$ cat src/rtl/sw_pkg.sv
// Shared definitions for the switch debounce blocks: FSM encoding and defaults.
package sw_pkg;

    typedef enum logic [1:0] {
        IDLE  = 2'd0,
        WAIT  = 2'd1,
        JUDGE = 2'd2
    } state_t;

    // Clock cycles per 1 us tick for the usual system clock.
    localparam int          CNT1US_DEF  = 107;
    // Typical settle window in us for panel switches.
    localparam logic [15:0] DEB_LEN_DEF = 16'd30;

endpackage

$ cat src/rtl/sw_deb_sched_rr_arb.sv
// NCH-way round-robin arbiter: picks the first requester at or after ptr.
// Purely combinational so the caller can grant in the same cycle.
module rr_arb #(
    parameter int NCH = 4,
    parameter int CHW = 2
) (
    input  logic [NCH-1:0] req,
    input  logic [CHW-1:0] ptr,
    output logic           gnt_valid,
    output logic [CHW-1:0] gnt_idx
);

    logic [CHW-1:0] idx;

    // Walk the request vector starting at ptr, wrapping modulo NCH.
    always_comb begin
        // NOTE: every output of a combinational block gets a default first, so no path leaves it unassigned and infers a latch.
        gnt_valid = 1'b0;
        gnt_idx   = '0;
        idx       = '0;
        for (int k = 0; k < NCH; k++) begin
            idx = CHW'((int'(ptr) + k) % NCH);
            if (!gnt_valid && req[idx]) begin
                gnt_valid = 1'b1;
                gnt_idx   = idx;
            end
        end
    end

endmodule

$ cat src/rtl/sw_deb_sched.sv
// Debounce scheduler: NCH active-low switches share one settle timer.
// Falling edges queue as pending requests; a round-robin arbiter picks one
// channel, its settle window is timed in 1 us units, then its level is judged.
module sw_deb_sched
    import sw_pkg::*;
#(
    parameter int NCH    = 4,
    parameter int CNT1US = CNT1US_DEF,
    parameter int CHW    = 2
) (
    input  logic           clk,
    input  logic           rst,
    input  logic           en,
    input  logic [NCH-1:0] sw_in,
    input  logic [15:0]    deb_len,
    output logic [NCH-1:0] key_pulse,
    output logic [NCH-1:0] key_level,
    output logic           reject,
    output logic           busy,
    output logic [CHW-1:0] cur_ch
);

    localparam int PW = (CNT1US > 1) ? $clog2(CNT1US) : 1;

    logic [NCH-1:0] s_meta, s_sync, s_d, fall;
    logic [NCH-1:0] pend, pend_n, active_mask;
    logic [NCH-1:0] key_pulse_n, key_level_n;
    logic [CHW-1:0] rr_ptr, rr_ptr_n, cur_ch_n;
    logic [15:0]    len_q, len_n, us_q, us_n;
    logic [PW-1:0]  pre_q, pre_n;
    logic           reject_n, busy_n;
    logic           gnt_valid;
    logic [CHW-1:0] gnt_idx;
    state_t         state, state_n;

    // Two-flop synchroniser plus one delay flop for edge detection.
    always_ff @(posedge clk) begin
        // NOTE: sequential state uses non-blocking assignments so every flop samples pre-edge values.
        if (rst) begin
            // Released level, so a switch already held at reset is seen as a fresh press.
            s_meta <= '1;
            s_sync <= '1;
            s_d    <= '1;
        end else begin
            s_meta <= sw_in;
            s_sync <= s_meta;
            s_d    <= s_sync;
        end
    end

    assign fall = s_d & ~s_sync;

    rr_arb #(.NCH(NCH), .CHW(CHW)) u_arb (
        .req       (pend),
        .ptr       (rr_ptr),
        .gnt_valid (gnt_valid),
        .gnt_idx   (gnt_idx)
    );

    // Next-state, timer and output decode for the grant/wait/judge sequence.
    always_comb begin
        state_n     = state;
        pend_n      = pend;
        rr_ptr_n    = rr_ptr;
        cur_ch_n    = cur_ch;
        len_n       = len_q;
        us_n        = us_q;
        pre_n       = pre_q;
        busy_n      = busy;
        key_pulse_n = '0;
        reject_n    = 1'b0;
        active_mask = '0;
        // Releases clear the level immediately; a judge only sets a channel that reads low.
        key_level_n = key_level & ~s_sync;

        if (!en) begin
            state_n = IDLE;
            pend_n  = '0;
            busy_n  = 1'b0;
        end else begin
            case (state)
                IDLE: begin
                    if (gnt_valid) begin
                        state_n              = WAIT;
                        cur_ch_n             = gnt_idx;
                        len_n                = (deb_len == 16'd0) ? 16'd1 : deb_len;
                        us_n                 = '0;
                        pre_n                = '0;
                        busy_n               = 1'b1;
                        pend_n[gnt_idx]      = 1'b0;
                        active_mask[gnt_idx] = 1'b1;
                    end
                end
                WAIT: begin
                    active_mask[cur_ch] = 1'b1;
                    if (s_sync[cur_ch]) begin
                        // Contact bounced open inside the window: give up early.
                        reject_n = 1'b1;
                        busy_n   = 1'b0;
                        state_n  = IDLE;
                    end else if (pre_q == PW'(CNT1US - 1)) begin
                        pre_n = '0;
                        if (us_q + 16'd1 == len_q) begin
                            state_n = JUDGE;
                        end else begin
                            us_n = us_q + 16'd1;
                        end
                    end else begin
                        pre_n = pre_q + PW'(1);
                    end
                end
                JUDGE: begin
                    active_mask[cur_ch] = 1'b1;
                    if (!s_sync[cur_ch]) begin
                        key_pulse_n[cur_ch] = 1'b1;
                        key_level_n[cur_ch] = 1'b1;
                    end else begin
                        reject_n = 1'b1;
                    end
                    rr_ptr_n = (cur_ch == CHW'(NCH - 1)) ? '0 : cur_ch + CHW'(1);
                    busy_n   = 1'b0;
                    state_n  = IDLE;
                end
                default: state_n = IDLE;
            endcase
            // Bounces on the channel being served must not re-queue it.
            pend_n = pend_n | (fall & ~active_mask);
        end
    end

    // State, timer and registered output update.
    always_ff @(posedge clk) begin
        if (rst) begin
            state     <= IDLE;
            pend      <= '0;
            rr_ptr    <= '0;
            cur_ch    <= '0;
            len_q     <= '0;
            us_q      <= '0;
            pre_q     <= '0;
            busy      <= 1'b0;
            key_pulse <= '0;
            key_level <= '0;
            reject    <= 1'b0;
        end else begin
            state     <= state_n;
            pend      <= pend_n;
            rr_ptr    <= rr_ptr_n;
            cur_ch    <= cur_ch_n;
            len_q     <= len_n;
            us_q      <= us_n;
            pre_q     <= pre_n;
            busy      <= busy_n;
            key_pulse <= key_pulse_n;
            key_level <= key_level_n;
            reject    <= reject_n;
        end
    end

endmodule

$ cat config.mk
export PLATFORM = asap7
export DESIGN_NAME = sw_deb_sched
export DESIGN_NICKNAME = d
export VERILOG_FILES = /design/src/rtl/sw_pkg.sv /design/src/rtl/sw_deb_sched_rr_arb.sv /design/src/rtl/sw_deb_sched.sv
export SDC_FILE = /design/constraint.sdc
export NUM_CORES = 1
export LEC_CHECK = 0
export BUFFER_PORTS_ARGS = -buffer_cell BUFx4_ASAP7_75t_R
export CORE_MARGIN = 1.5
export CORE_UTILIZATION = 45
export CORNER = BC
export CTS_CLUSTER_DIAMETER = 30
export DETAILED_ROUTE_END_ITERATION = 8
export PLACE_DENSITY = 0.65
export SYNTH_ARGS = -nofsm -noshare
export SYNTH_HDL_FRONTEND = slang
export SYNTH_HIERARCHICAL = 1
export SYNTH_MINIMUM_KEEP_SIZE = 0
export SYNTH_SLANG_ARGS = --single-unit
$ cat constraint.sdc
# times in ps, capacitances in fF
create_clock -name clk -period 350 [get_ports clk]
set_clock_uncertainty 20 [all_clocks]
set_input_delay 70 -clock clk [delete_from_list [all_inputs] [get_ports clk]]
set_output_delay 70 -clock clk [all_outputs]
set_load 0.5 [all_outputs]
==> results.json <==
{
  "status": "finished clean",
  "clock_latency_ps": 48,
  "vias": 4134,
  "slowest_delay_ps": 45,
  "wl_m3_um": 524,
  "synth_nets": 483,
  "grt_pass1_vias": 3805,
  "most-common-layout-cells": "DFFHQNx1, INVx1, NAND2x1",
  "grt_pass1_wl_um": 1850,
  "ctsResizeCount": 0,
  "slew_viol_final": 0,
  "crit_family": "simple AND/OR/NAND/NOR gates",
  "arrival_ps": 343,
  "cts_root_buf": "BUFx4",
  "avgSynthCellArea_sq_um": 0.128,
  "routedLengthm2_um": 489,
  "leakage_nw": 43.6,
  "hold_class": "flip-flop to flip-flop",
  "fmax_ghz": 3.08,
  "wl_m4_um": 85,
  "die-area_sq_um": 208,
  "rsz0062_at_grt": "false",
  "ir_worst_vdd_uv": 2820,
  "power.total_mw": 0.637,
  "finalCritPeriodShare_pct": 92.7,
  "ys_ff_latch": 71,
  "cp.required_ps": 369,
  "hpwl_um": 844,
  "cts_tree": "done",
  "io_buffers": 34,
  "cp_cell_sequence": "OR4x1 -> BUFx3 -> NOR3x1 -> AND4x1 -> OA211x2 -> AND5x1 -> NOR2x2 -> OAI21x1 -> AO32x1",
  "synth.distinct_cells": 33,
  "critical_path_class": "flip-flop to flip-flop",
  "start_util_pct": 46.6,
  "io-pin-count": 35,
  "diodes": 0,
  "critPathCaptureType": "flip-flop",
  "syn_inst": 460,
  "synth_top_cell_by_area": "DFFHQNx1",
  "critPathMaxFanout": 18,
  "wl_per_cell_um": 1.94,
  "synthTopCellsByArea": "DFFHQNx1, OA211x2, NAND2x1, INVx1, OA31x2",
  "groute.usage.overall_pct": 6.72,
  "viasPerCell": 7.12,
  "drtIter0Drc": 106,
  "area_growth_pct": 11.7,
  "h-tree-depth": 3,
  "antenna_left": 0,
  "whs_ps": 10.9,
  "wirelength_um": 1130,
  "layout-drive-gt1-share_pct": 35.5,
  "die_w_um": 14.4,
  "worst_slew_pin_slew_ps": 92.2,
  "synth_top_area_share_pct": 35.2,
  "clkSinkCount": 71,
  "grt_max_degree": 26,
  "finalHoldViolCount": 0,
  "die_h_um": 14.4,
  "yosysWarnings": 33,
  "firstDrtPassIters": 3,
  "clock_path_buffers": 2,
  "syn-cell-area_sq_um": 58.8,
  "powerDensity_mw_per_mm2": 9700,
  "fp-row-count": 41,
  "final_common_cell": "DFFHQNx1",
  "critPathSlowestCell": "OR4x1",
  "critPathLaunchType": "flip-flop",
  "finalInstanceArea_sq_um": 65.6,
  "drc": 0,
  "final.setup.tns_ps": 0,
  "setup_viol": 0,
  "nNetsFinal": 517,
  "core_sq_um": 126,
  "seq_area_frac_synth_pct": 35.2,
  "clk_pin_slew_ps": 19,
  "hold_buffers": 0,
  "gp_congestion": 0.584,
  "worstPathBufferInverterCount": 1,
  "maxCapViolations": 0,
  "max_slew_margin_pct": 71.2,
  "cts_buffers": 9,
  "place_area_sq_um": 63.7,
  "grt.overflow.total": 0,
  "period_needed_ps": 324,
  "cts_setup_buffers": 0
}
## through the flow
stage / worst slack, ps / std cells / util (%)
CTS: 31.8 / 581 / 52.0
global route: 16.2 / 581 / 52.0
global placement: 34.9 / 565 / 50.5
finish: 25.6 / 581 / 52.0
detailed placement: 29.3 / 565 / 50.5
floorplan: 29.1 / 460 / -
## cell usage after synthesis
| cell | n |
|---|---|
| DFFHQNx1 | 71 |
| INVx1 | 56 |
| NAND2x1 | 44 |
| OA211x2 | 34 |
| AO21x1 | 24 |
| BUFx2 | 22 |
| AND3x1 | 21 |
| NOR2x1 | 20 |
| OA21x2 | 17 |
| OR3x1 | 17 |
| AND4x1 | 15 |
| OR2x2 | 14 |
| OR4x1 | 13 |
| XNOR2x2 | 12 |
| AOI21x1 | 11 |
| OA31x2 | 10 |
| OAI21x1 | 8 |
| XOR2x2 | 8 |
| AND2x2 | 7 |
| AND5x1 | 6 |
| BUFx6f | 6 |
| AOI211x1 | 5 |
| OR5x1 | 4 |
| AO21x2 | 2 |
| AO32x1 | 2 |
| AOI221x1 | 2 |
| OA22x2 | 2 |
| XNOR2x1 | 2 |
| BUFx3 | 1 |
| INVx2 | 1 |
| NOR2x2 | 1 |
| NOR3x1 | 1 |
| OR4x2 | 1 |
## per-layer routing
layer | up-vias | global-route usage (%) | share of wire, %
M7 | - | 0 | 0
M6 | 0 | 0 | 0
M5 | 0 | 1.93 | 2.6
M4 | 33 | 1.65 | 7.5
M3 | 224 | 12.5 | 46
M2 | 2212 | 16.8 | 43
M1 | 1665 | - | -
## sequential cells by signal (all words and copies together), names as in the netlist
register / cells
len_q: 16
us_q: 16
pre_q: 7
key_level: 4
key_pulse: 4
pend: 4
s_d: 4
s_meta: 4
s_sync: 4
cur_ch: 2
rr_ptr: 2
state: 2
busy: 1
reject: 1
## report_power, final
group          total [mW]  internal, mW  leakage [nW]  switching [mW]
logic              0.0744        0.0392          30.8          0.0351
registers           0.322         0.314          11.3         0.00772
clock network       0.240         0.116          1.57           0.124
## final timing paths
kind,startpoint,endpoint,slack [ps],depth (start not counted)
setup / recovery,us_q[3],us_q[2],26,9
hold / removal,s_meta[0],s_sync[0],11,1
setup reg to reg,us_q[3],us_q[2],26,9
hold reg to reg,s_meta[0],s_sync[0],11,1
## logic make-up (layout without fill, tap and decap cells)
group | count (synthesis) | after routing | share of synthesized area, %
and+or+nand+nor | 164 | 164 | 25.9
AOI/OAI and AO/OA | 117 | 117 | 24.2
buffers and inverters | 86 | 125 | 8.64
DFF | 71 | 71 | 35.2
xor gates and xnor gates | 22 | 22 | 6.05
## layout make-up
| cell class | count | area [sq um] |
|---|---|---|
| flip-flops and latches | 71 | 20.7 |
| fillers | 686 | 60.5 |
| clock inverters | 5 | 0.452 |
| repair buffers | 52 | 5.10 |
| clock buffers | 11 | 1.47 |
| well taps | 82 | 2.39 |
| multi-input cells | 303 | 33.0 |
| inverters | 57 | 2.51 |
No activity file was read; power rests on OpenSTA's default activity.
